==> src/rtl/decimal_to_bcd_encoder.sv <==
// Debounced ten-key decimal to BCD encoder.
// Emits one valid per press and keeps a short digit history.
module decimal_to_bcd_encoder #(
    parameter int DEBOUNCE_CYCLES = 4,
    parameter int NUM_DIGITS      = 2
) (
    input  logic                    clk,
    input  logic                    rst_n,
    input  logic                    clear,
    input  logic                    D0,
    input  logic                    D1,
    input  logic                    D2,
    input  logic                    D3,
    input  logic                    D4,
    input  logic                    D5,
    input  logic                    D6,
    input  logic                    D7,
    input  logic                    D8,
    input  logic                    D9,
    output logic                    A,
    output logic                    B,
    output logic                    C,
    output logic                    D,
    output logic                    valid,
    output logic                    err,
    output logic [4*NUM_DIGITS-1:0] history
);

    localparam int         HW       = 4 * NUM_DIGITS;
    localparam logic [7:0] CNT_LAST = 8'(DEBOUNCE_CYCLES - 1);

    typedef enum logic [1:0] {
        IDLE,
        DEBOUNCE,
        HOLD,
        RELEASE
    } state_e;

    logic [9:0]    pins;
    logic [9:0]    sync_q;
    logic [9:0]    s_q;
    logic [9:0]    cand_q;
    state_e        state_q;
    logic [7:0]    cnt_q;
    logic [3:0]    code_q;
    logic          valid_q;
    logic          err_q;
    logic [HW-1:0] hist_q;
    logic [HW-1:0] hist_d;
    logic [3:0]    key_code;
    logic [3:0]    key_ones;
    logic          key_none;
    logic          key_one;
    logic          key_multi;
    logic          same_key;
    logic          cnt_done;

    assign pins = {D9, D8, D7, D6, D5, D4, D3, D2, D1, D0};

    // Two-flop synchroniser for the asynchronous key lines
    always_ff @(posedge clk) begin
        if (!rst_n) begin
            sync_q <= '0;
            s_q    <= '0;
        end else begin
            sync_q <= pins;
            s_q    <= sync_q;
        end
    end

    // Classify the synchronised keys: none, exactly one, or several
    always_comb begin
        key_code = '0;
        key_ones = '0;
        for (int i = 0; i < 10; i++) begin
            if (s_q[i]) begin
                key_code = 4'(i);
                key_ones = key_ones + 4'd1;
            end
        end
        key_none  = (key_ones == 4'd0);
        key_one   = (key_ones == 4'd1);
        key_multi = (key_ones > 4'd1);
    end

    assign same_key = (s_q == cand_q);
    assign cnt_done = (cnt_q == CNT_LAST);

    // New digit enters the low nibble; the oldest one drops off the top
    generate
        if (NUM_DIGITS == 1) begin : g_hist_one
            assign hist_d = key_code;
        end else begin : g_hist_many
            assign hist_d = {hist_q[HW-5:0], key_code};
        end
    endgenerate

    // Press/release debounce FSM with registered code, valid, err and history
    always_ff @(posedge clk) begin
        if (!rst_n) begin
            state_q <= IDLE;
            cnt_q   <= '0;
            cand_q  <= '0;
            code_q  <= '0;
            valid_q <= 1'b0;
            err_q   <= 1'b0;
            hist_q  <= '0;
        end else begin
            valid_q <= 1'b0;
            err_q   <= key_multi && !clear;
            if (clear) begin
                code_q <= '0;
                hist_q <= '0;
            end
            unique case (state_q)
                IDLE: begin
                    if (key_one) begin
                        cand_q  <= s_q;
                        cnt_q   <= 8'd1;
                        state_q <= DEBOUNCE;
                    end
                end
                DEBOUNCE: begin
                    if (!same_key) begin
                        cnt_q   <= '0;
                        state_q <= IDLE;
                    end else if (cnt_done) begin
                        cnt_q   <= '0;
                        state_q <= HOLD;
                        if (!clear) begin
                            code_q  <= key_code;
                            valid_q <= 1'b1;
                            hist_q  <= hist_d;
                        end
                    end else begin
                        cnt_q <= cnt_q + 8'd1;
                    end
                end
                HOLD: begin
                    if (key_none) begin
                        cnt_q   <= 8'd1;
                        state_q <= RELEASE;
                    end
                end
                RELEASE: begin
                    if (!key_none) begin
                        cnt_q   <= '0;
                        state_q <= HOLD;
                    end else if (cnt_done) begin
                        cnt_q   <= '0;
                        state_q <= IDLE;
                    end else begin
                        cnt_q <= cnt_q + 8'd1;
                    end
                end
                default: begin
                    cnt_q   <= '0;
                    state_q <= IDLE;
                end
            endcase
        end
    end

    assign {D, C, B, A} = code_q;
    assign valid        = valid_q;
    assign err          = err_q;
    assign history      = hist_q;

endmodule

==> config.mk <==
export PLATFORM = asap7
export DESIGN_NAME = decimal_to_bcd_encoder
export DESIGN_NICKNAME = d
export VERILOG_FILES = /design/src/rtl/decimal_to_bcd_encoder.sv
export SDC_FILE = /design/constraint.sdc
export NUM_CORES = 1
export LEC_CHECK = 0
export BUFFER_PORTS_ARGS = -buffer_cell BUFx2_ASAP7_75t_R
export CAP_MARGIN = 20
export CORE_MARGIN = 1
export CORE_UTILIZATION = 62
export CORNER = BC
export CTS_BUF_LIST = BUFx2_ASAP7_75t_R BUFx4_ASAP7_75t_R BUFx8_ASAP7_75t_R
export DETAILED_ROUTE_END_ITERATION = 6
export HOLD_SLACK_MARGIN = 6.0
export PLACE_DENSITY = 0.84
export SYNTH_ARGS = -nofsm -noshare
export SYNTH_HDL_FRONTEND = slang
export SYNTH_SLANG_ARGS = --single-unit
==> constraint.sdc <==
# times in ps, capacitances in fF
create_clock -name clk -period 350 [get_ports clk]
set_input_delay 52.5 -clock clk [delete_from_list [all_inputs] [get_ports clk]]
set_output_delay 52.5 -clock clk [all_outputs]
set_load 1 [all_outputs]
==> flow_summary_export.csv, run 1 <==
group,metric,value,unit
routing,wl,715,um
pwr,seqPwrFrac,50.3,%
pwr,power.share.clock,17.3,%
worst_setup_path,cp_slowest_cell,"DFFHQNx1",
worst_setup_path,worstSetupPathType,"flip-flop to flip-flop",
worst_setup_path,cp_num_cells,7,
placed_design,dp_hpwl,542.9,um
pwr,swShare,32.25,%
timing,relSlewSlack,68.96,%
worst_setup_path,cp_num_buf_inv,0,
cells_and_area,antenna_cells,0,
placed_design,gp_congestion,0.5617,
worst_hold_path,min_path_cells,2,
cells_and_area,seq_area,15.75,um2
timing,min_period,303.5,ps
logic_synthesis,post_synth_fa_ha_maj_area_fraction,1.193,%
pwr,leakagePower,31.37,nW
routing,wl_m2,265,um
pwr,power.density,12130,nW/um2
worst_setup_path,critical_path_required,384,ps
logic_synthesis,synth-main-ff-cell,"DFFHQNx1",
logic_synthesis,synth_xor_xnor_area_share,7.787,%
timing,finClkSkew,3.960,ps
pwr,internal-power,0.3875,mW
logic_synthesis,mappedNetlistArea,44.00,um2
worst_setup_path,r2r_slack,46,ps
routing,firstDrtPassIters,4,
pwr,p_comb_share,32.3,%
floorplanning,die_height,10.42,um
logic_synthesis,syn-mean-instance-area,0.1268,um2
pwr,switching_power,0.1844,mW
cts,cts_made_buffers,5,
cells_and_area,drive_gt1_share,41.03,%
global_route,grt_start_max_net_pins,43,
cts,cts_root_buf,"BUFx2",
worst_setup_path,cp_cell_sequence,"XNOR2x2, XNOR2x1, OA211x2, OR4x1, AND3x2, NAND3x2, OA211x2",
worst_setup_path,cp_common_cell,"OA211x2",
worst_setup_path,reg2reg_depth,7,
worst_setup_path,crit_fanout,20,
timing,slew_violations,0,
worst_setup_path,cp-end-kind,"flip-flop",
logic_synthesis,synth_area_leader_cell,"DFFHQNx1",
cts,cts_setup_buffers,0,
routing,drtIter0Drc,61,
timing,max_freq,3.295,GHz
floorplanning,die_area,108.7,um2
placed_design,io_buffers,26,
cts,cts_sinks,54,
logic_synthesis,synth_top_area_share,35.79,%
global_route,grt_usage,8.225,%
logic_synthesis,synthArstFlopShare,0,%
timing,hold_viol,0,
timing,worstMarginPinSlew,99.31,ps
global_route,grt_pass1_wl,1175,um
routing,drc,0,
floorplanning,coreArea,67.80,um2
cts,clk_pin_slew,36,ps
routing,wl_per_cell,1.671,um
floorplanning,num_io_pins,27,
floorplanning,fp.dieW,10.42,um
timing,post-route-period-util,86.72,%
cells_and_area,final_nets,381,
logic_synthesis,synth-compound-area-share,20.58,%
routing,final_antenna_net_count,0,
logic_synthesis,ys_seq_area_share,35.79,%
logic_synthesis,ys_ff_latch,54,
cells_and_area,syn_to_final_growth,7.158,%
cts,cts_resized,0,
logic_synthesis,synth-simple-area-share,26.24,%
timing,setup_viol,0,
cts,htreeDepth,2,
pwr,ir_drop,3382,uV
routing,via_per_inst,6.780,
cells_and_area,n_fill_cell,357,
logic_synthesis,synth_area_leaders,"DFFHQNx1, OA211x2, AND2x2",
worst_setup_path,critPathMaxStageDelay,67,ps
logic_synthesis,synth_comb_area_leader,"simple AND/OR/NAND/NOR gates",
logic_synthesis,ys_types,33,
cts,cts_hold_buf,0,
routing,wl_m3,380,um
logic_synthesis,postSynthCellCount,347,
cts,cts_tree,"built",
floorplanning,start_util,64.90,%
routing,vias,2902,
global_route,gr-total-overflow,0,
logic_synthesis,yosys_warnings,1,
timing,rsz0062_at_grt,"false",
timing,setup_tns,0,ps
logic_synthesis,syn-num-nets,360,
cts,cts_buffer_depth,2,
worst_hold_path,hold_path_class,"primary input to flip-flop",
worst_setup_path,critPathLaunchType,"flip-flop",
global_route,grt_pass1_vias,2628,
worst_setup_path,arrival,337,ps
worst_setup_path,crit_family,"simple AND/OR/NAND/NOR gates",
run,cap_violations,0,
run_status,status,"completed",
routing,routed-wl-m4,56,um
cells_and_area,multiInputGateArea,24.55,um2
cts,clk_latency,43,ps
floorplanning,core.rowCount,30,
timing,whs,16.91,ps
==> flip-flops by register name, indices dropped and copies added, names as in the netlist <==
register and flops:
valid 1, cnt_q 8, cand_q 10, history 8, s_q 10, state_q 2, code_q 4, sync_q 10
err 1
==> routing by layer <==
| layer | track usage, % | vias to the layer above | part of all wire [%] |
|---|---|---|---|
| M6 | 0 | 0 | 0 |
| M3 | 17.98 | 143 | 53 |
| M1 | - | 1199 | - |
| M2 | 17.42 | 1540 | 37 |
| M5 | 1.499 | 0 | 1.7 |
| M7 | 0 | - | 0 |
| M4 | 2.698 | 20 | 7.8 |
==> power groups by stage <==
stage                     registers, mW  logic [mW]  clock network (mW)
after floorplan                   0.292       0.178                   0
after detailed placement          0.296       0.184                   0
after global placement            0.296       0.181                   0
after CTS                         0.288       0.184               0.101
after global routing              0.289       0.192               0.107
final                             0.288       0.185              0.0991
==> cell usage after synthesis, types with 3 or more instances <==
cell type / number
MAJx2: 4
NAND2x1: 22
BUFx2: 13
BUFx3: 3
OA21x2: 15
AND5x1: 3
OA211x2: 32
AND3x1: 15
OR4x1: 7
BUFx6f: 3
XNOR2x2: 15
NAND3x1: 3
NOR2x1: 18
AO21x1: 13
INVx1: 47
AND4x1: 6
XNOR2x1: 3
OR3x1: 8
OR2x2: 4
AOI21x1: 9
AND2x2: 34
DFFHQNx1: 54
==> stage by stage <==
| stage | total power, mW | worst slack [ps] | utilization (%) | instance area, um2 | instances |
|---|---|---|---|---|---|
| floorplan | 0.4701 | 66.19 | - | 44.00 | 347 |
| global placement | 0.4775 | 51.49 | 68.75 | 46.61 | 421 |
| detailed placement | 0.4805 | 48.59 | 68.75 | 46.61 | 421 |
| CTS | 0.5727 | 49.33 | 69.55 | 47.15 | 428 |
| global route | 0.5880 | 36.36 | 69.55 | 47.15 | 428 |
| finish | 0.5719 | 46.47 | 69.55 | 47.15 | 428 |
==> cell usage in the layout (no fill, tap or decap), types with 3 or more instances in the layout <==
| master | n |
|---|---|
| XNOR2x1 | 3 |
| OA211x2 | 32 |
| OR2x2 | 4 |
| AND5x1 | 3 |
| INVx1 | 47 |
| AOI21x1 | 9 |
| BUFx2 | 31 |
| NAND3x1 | 3 |
| DFFHQNx1 | 54 |
| OR3x1 | 8 |
| AND2x2 | 34 |
| AO21x1 | 13 |
| NOR2x1 | 18 |
| AND4x1 | 6 |
| XNOR2x2 | 15 |
| OR4x1 | 7 |
| NAND2x1 | 22 |
| BUFx3 | 7 |
| MAJx2 | 4 |
| AND3x1 | 15 |
| OA21x2 | 15 |
==> kinds of logic after synthesis <==
logic type / after synthesis
and+or+nand+nor: 123
buffers and inverters: 66
xor gates and xnor gates: 21
DFF: 54
AOI/OAI and AO/OA: 79
adders and majority gates: 4
==> layout make-up <==
cell class / count / share of cell area, %
multi-input cells: 227 / 52.07
clock inverters: 2 / 0.3711
well taps: 60 / 3.711
flip-flops and latches: 54 / 33.40
inverters: 47 / 4.360
repair buffers: 33 / 5.318
clock buffers: 5 / 0.7730
==> path summary, 6_finish.rpt <==
kind	from	to
max	s_q[1]	cand_q[8]
min	D1	sync_q[1]
max reg2reg	s_q[1]	cand_q[8]
min reg2reg	history[0]	history[0]
Power figures use the tool's default switching activity.
==> run 2, diff against run 1 <==
--- a/config.mk
+++ b/config.mk
@@ -12,6 +12,7 @@
 export CORNER = BC
 export CTS_BUF_LIST = BUFx2_ASAP7_75t_R BUFx4_ASAP7_75t_R BUFx8_ASAP7_75t_R
 export DETAILED_ROUTE_END_ITERATION = 6
+export GPL_ROUTABILITY_DRIVEN = 0
 export HOLD_SLACK_MARGIN = 6.0
 export PLACE_DENSITY = 0.84
 export SYNTH_ARGS = -nofsm -noshare
==> constraint.sdc (replaced) <==
# times in ps, capacitances in fF
create_clock -name clk -period 285 [get_ports clk]
set_input_delay 42.75 -clock clk [delete_from_list [all_inputs] [get_ports clk]]
set_output_delay 42.75 -clock clk [all_outputs]
set_load 1 [all_outputs]
==> flow_summary_export.csv, run 2 (synthesis results as in run 1) <==
group,metric,value,unit
timing,rsz0062_at_grt,"true",
timing,worstMarginPinSlew,101.6,ps
routing,wl_m2,261,um
routing,via_per_inst,6.761,
timing,min_period,282.1,ps
placed_design,io_buffers,26,
worst_hold_path,hold_path_class,"primary input to flip-flop",
timing,setup_viol,0,
routing,routed-wl-m4,62,um
cells_and_area,syn_to_final_growth,13.85,%
cells_and_area,seq_area,15.75,um2
routing,drtIter0Drc,105,
cells_and_area,final_common_cell,"DFFHQNx1",
cells_and_area,biggestRegsByFlops,"cand_q: 10 flops, s_q: 10 flops, sync_q: 10 flops",
cells_and_area,final_nets,409,
cts,cts_buffer_depth,2,
cts,cts_sinks,54,
cts,clk_latency,48,ps
routing,wl,741,um
worst_setup_path,cp-end-kind,"flip-flop",
worst_setup_path,worstSetupPathType,"flip-flop to flip-flop",
floorplanning,die_height,10.42,um
cts,cts_root_buf,"BUFx2",
routing,wl_m3,400,um
routing,final_antenna_net_count,0,
timing,post-route-period-util,98.97,%
floorplanning,fp.dieW,10.42,um
cells_and_area,n_fill_cell,324,
cells_and_area,multiInputGateArea,24.79,um2
timing,finClkSkew,7.194,ps
worst_setup_path,arrival,325,ps
floorplanning,start_util,64.90,%
floorplanning,core.rowCount,30,
worst_setup_path,critical_path_required,328,ps
timing,whs,14.35,ps
cts,clk_pin_slew,44,ps
floorplanning,num_io_pins,27,
timing,relSlewSlack,68.24,%
floorplanning,coreArea,67.80,um2
worst_setup_path,crit_fanout,11,
worst_setup_path,critPathLaunchType,"flip-flop",
cells_and_area,final_cell_mix,"DFFHQNx1, INVx1, BUFx2",
global_route,grt_usage,8.373,%
pwr,power,0.7540,mW
run_status,status,"completed",
global_route,grt_pass1_wl,1216,um
timing,slew_violations,0,
cts,htreeDepth,2,
routing,drc,0,
cts,cts_tree,"built",
timing,max_freq,3.545,GHz
run,cap_violations,0,
global_route,grt_start_max_net_pins,43,
pwr,ir_drop,4451,uV
global_route,gr-total-overflow,0,
cells_and_area,antenna_cells,0,
routing,wl_per_cell,1.621,um
pwr,leakagePower,34.54,nW
routing,vias,3090,
routing,firstDrtPassIters,3,
placed_design,dp_hpwl,537.3,um
cells_and_area,drive_gt1_share,45.59,%
pwr,power.density,15050,nW/um2
cts,cts_made_buffers,5,
timing,hold_viol,0,
global_route,grt_pass1_vias,2832,
floorplanning,die_area,108.7,um2
==> run 2: metrics by stage <==
stage	instances	TNS, ps	utilization [%]	worst slack (ps)	cell area [um2]
final	457	0	73.89	2.943	50.10
after CTS	451	0	72.69	3.050	49.28
after global placement	433	0	70.56	8.491	47.84
after global routing	457	-21.03	73.89	-3.319	50.10
after detailed placement	433	0	70.56	5.053	47.84
after floorplan	347	0	-	1.186	44.00
==> run 2: repair_timing <==
item,4_1_cts,5_1_grt
hold buffers,10,0
endpoints found under the hold margin,10,0
setup buffers,0,5
resized for setup,0,5
setup endpoints to repair,0,19
==> run 2: path summary, 6_finish.rpt <==
path / endpoint / cells past startpoint / from / slack, ps
worst max-delay path: cnt_q[0] / 10 / s_q[3] / 3
worst min-delay path: sync_q[0] / 3 / D0 / 14
worst max register to register: cnt_q[0] / 10 / s_q[3] / 3
worst min register to register: s_q[8] / 2 / sync_q[8] / 38
==> run 2: where the power goes <==
group          total (mW)  switching (mW)  leakage, nW  internal [mW]
sequential          0.350          0.0236         8.79          0.326
combinational       0.261           0.118         25.2          0.143
clock               0.144           0.107        0.511         0.0368
==> run 2: cell type report <==
type | instances | share of cell area, %
tap | 60 | 3.492
clock buffer | 5 | 0.7276
multi-input combinational | 227 | 49.48
sequential | 54 | 31.43
clock inverter | 3 | 0.6985
timing repair buffer | 61 | 10.07
inverter | 47 | 4.104
==> run 2: critical path, cell delays in order (launching register included) <==
cell	delay [ps]
DFFHQNx1	48
BUFx3	24
OR4x1	26
OA211x2	34
AND3x1	16
OR3x1	20
AND2x2	15
OA211x2	27
AO32x1	25
AO21x1	16
OA211x2	25
==> run 2: per-layer routing <==
metal  vias to the layer above  share of wire (%)  global-route usage [%]
M3                         159                 54                   17.87
M7                           -                  0                       0
M5                           0                2.2                   2.229
M4                          23                8.4                   2.661
M6                           0                  0                       0
M2                        1653                 35                   17.70
M1                        1255                  -                       -
==> run 3, diff against run 2 <==
--- a/config.mk
+++ b/config.mk
@@ -8,13 +8,13 @@
 export BUFFER_PORTS_ARGS = -buffer_cell BUFx2_ASAP7_75t_R
 export CAP_MARGIN = 20
 export CORE_MARGIN = 1
-export CORE_UTILIZATION = 62
+export CORE_UTILIZATION = 56
 export CORNER = BC
 export CTS_BUF_LIST = BUFx2_ASAP7_75t_R BUFx4_ASAP7_75t_R BUFx8_ASAP7_75t_R
 export DETAILED_ROUTE_END_ITERATION = 6
 export GPL_ROUTABILITY_DRIVEN = 0
 export HOLD_SLACK_MARGIN = 6.0
-export PLACE_DENSITY = 0.84
+export PLACE_DENSITY = 0.8
 export SYNTH_ARGS = -nofsm -noshare
 export SYNTH_HDL_FRONTEND = slang
 export SYNTH_SLANG_ARGS = --single-unit
==> constraint.sdc (replaced) <==
# times in ps, capacitances in fF
create_clock -name clk -period 240 [get_ports clk]
set_input_delay 36 -clock clk [delete_from_list [all_inputs] [get_ports clk]]
set_output_delay 36 -clock clk [all_outputs]
set_load 1 [all_outputs]
==> flow_summary_export.csv, run 3 (synthesis results as in run 1) <==
group,metric,value,unit
timing,min_period,279.2,ps
cells_and_area,seq_area,15.75,um2
timing,relSlewSlack,85.81,%
worst_setup_path,critPathLaunchType,"flip-flop",
run_status,status,"complete, but fails checks",
floorplanning,start_util,57.86,%
global_route,grt_pass1_wl,1325,um
timing,post-route-period-util,116.3,%
timing,rsz0062_at_grt,"true",
run,cap_violations,0,
timing,finClkSkew,5.884,ps
floorplanning,die_height,10.86,um
routing,drtIter0Drc,92,
worst_setup_path,crit_fanout,12,
cts,cts_sinks,54,
cells_and_area,drive_gt1_share,49.65,%
worst_setup_path,crit_family,"XOR/XNOR gates",
cts,cts_tree,"built",
worst_hold_path,hold_path_class,"primary input to flip-flop",
floorplanning,fp.dieW,10.86,um
placed_design,io_buffers,26,
cells_and_area,final_common_cell,"DFFHQNx1",
routing,drc,0,
worst_setup_path,worstSetupPathType,"flip-flop to flip-flop",
worst_setup_path,cp_slowest_cell,"DFFHQNx1",
floorplanning,core.rowCount,32,
pwr,leakagePower,37.97,nW
timing,setup_viol,23,
cells_and_area,multiInputGateArea,24.80,um2
routing,vias,3216,
worst_setup_path,cp_cell_sequence,"XOR2x1, XNOR2x1, XNOR2x1, OA211x2, OR4x1, AND3x2, NAND3x2, BUFx6f, NAND2x1, OA211x2",
cts,cts_root_buf,"BUFx2",
global_route,gr-total-overflow,0,
routing,via_per_inst,6.604,
cells_and_area,final_nets,435,
run_status,violations,"setup timing",
cells_and_area,n_fill_cell,389,
routing,final_antenna_net_count,0,
worst_setup_path,critical_path_required,286,ps
cells_and_area,syn_to_final_growth,19.92,%
timing,hold_viol,0,
pwr,power,0.9165,mW
placed_design,dp_hpwl,602,um
cts,clk_latency,47,ps
timing,max_freq,3.581,GHz
global_route,grt_start_max_net_pins,26,
worst_setup_path,arrival,325,ps
routing,firstDrtPassIters,4,
timing,slew_violations,0,
floorplanning,num_io_pins,27,
floorplanning,die_area,118.0,um2
timing,setup_ws,-39.22,ps
cells_and_area,antenna_cells,0,
pwr,ir_drop,5366,uV
global_route,grt_usage,8.300,%
floorplanning,coreArea,76.05,um2
cts,clk_pin_slew,44,ps
timing,setup_tns,-748.7,ps
timing,worstMarginPinSlew,45.41,ps
pwr,power.density,17370,nW/um2
cells_and_area,final_cell_mix,"DFFHQNx1, INVx1, BUFx2",
routing,wl_per_cell,1.630,um
routing,wl,794,um
global_route,grt_pass1_vias,3008,
worst_setup_path,cp-end-kind,"flip-flop",
cts,cts_made_buffers,5,
worst_setup_path,cp_num_buf_inv,1,
cts,cts_buffer_depth,2,
cells_and_area,biggestRegsByFlops,"cand_q: 10 flops, s_q: 10 flops, sync_q: 10 flops",
cts,htreeDepth,2,
worst_setup_path,critPathMaxStageDelay,49,ps
[run 3: final cells by class]
class / instances / area share [%]
clock buffers: 5 / 0.6908
clock inverters: 3 / 0.6632
inverters: 47 / 3.924
multi-input cells: 227 / 47.00
flip-flops and latches: 54 / 29.84
well taps: 64 / 3.537
repair buffers: 87 / 14.34
[run 3: per-layer routing]
metal  routed length, um  track usage, %  up-vias
M5                    14           1.910        0
M7                     0               0        -
M3                   432           18.13      150
M2                   288           17.96     1739
M6                     0               0        0
M4                    58           1.939       20
M1                     -               -     1307
[run 3: final timing paths]
path / endpoint / cells past startpoint / slack, ps / startpoint
worst max register to register: cand_q[8] / 10 / -39 / s_q[3]
worst min register to register: code_q[3] / 1 / 38 / code_q[3]
worst max-delay path: cand_q[8] / 10 / -39 / s_q[3]
worst min-delay path: sync_q[1] / 3 / 8 / D1
[run 3: through the flow]
stage          hold slack, ps  instances  setup slack [ps]  area [um2]  util (%)
2_1_floorplan           35.14        347            -43.81       44.06         -
3_3_place_gp            35.90        466            -34.25       50.72     66.70
3_5_place_dp            36.27        466            -36.64       50.72     66.70
4_1_cts                 7.688        485            -37.73       52.46     68.98
5_1_grt                 6.037        487            -43.70       52.77     69.38
6_report                8.453        487            -39.22       52.77     69.38
[run 3: worst reg2reg max path: stages, from the launching register on]
cell,delay [ps]
DFFHQNx1,49
XOR2x1,25
XNOR2x1,23
XNOR2x1,27
OA211x2,34
OR4x1,29
AND3x2,23
NAND3x2,15
BUFx6f,19
NAND2x1,10
OA211x2,26
[run 3: repair_timing]
item                                    in CTS  in global routing
endpoints found under the setup margin      30                 26
setup buffers                                2                  3
endpoints found under the hold margin       10                  1
resized for setup                            5                  3
gates cloned                                 0                  0
pin swaps                                    3                  4
hold buffers                                10                  1
[run 3: power by group]
group          leakage [nW]  internal (mW)  switching [mW]
Sequential             8.79          0.387          0.0261
Clock                 0.511         0.0439           0.131
Combinational          28.7          0.183           0.145
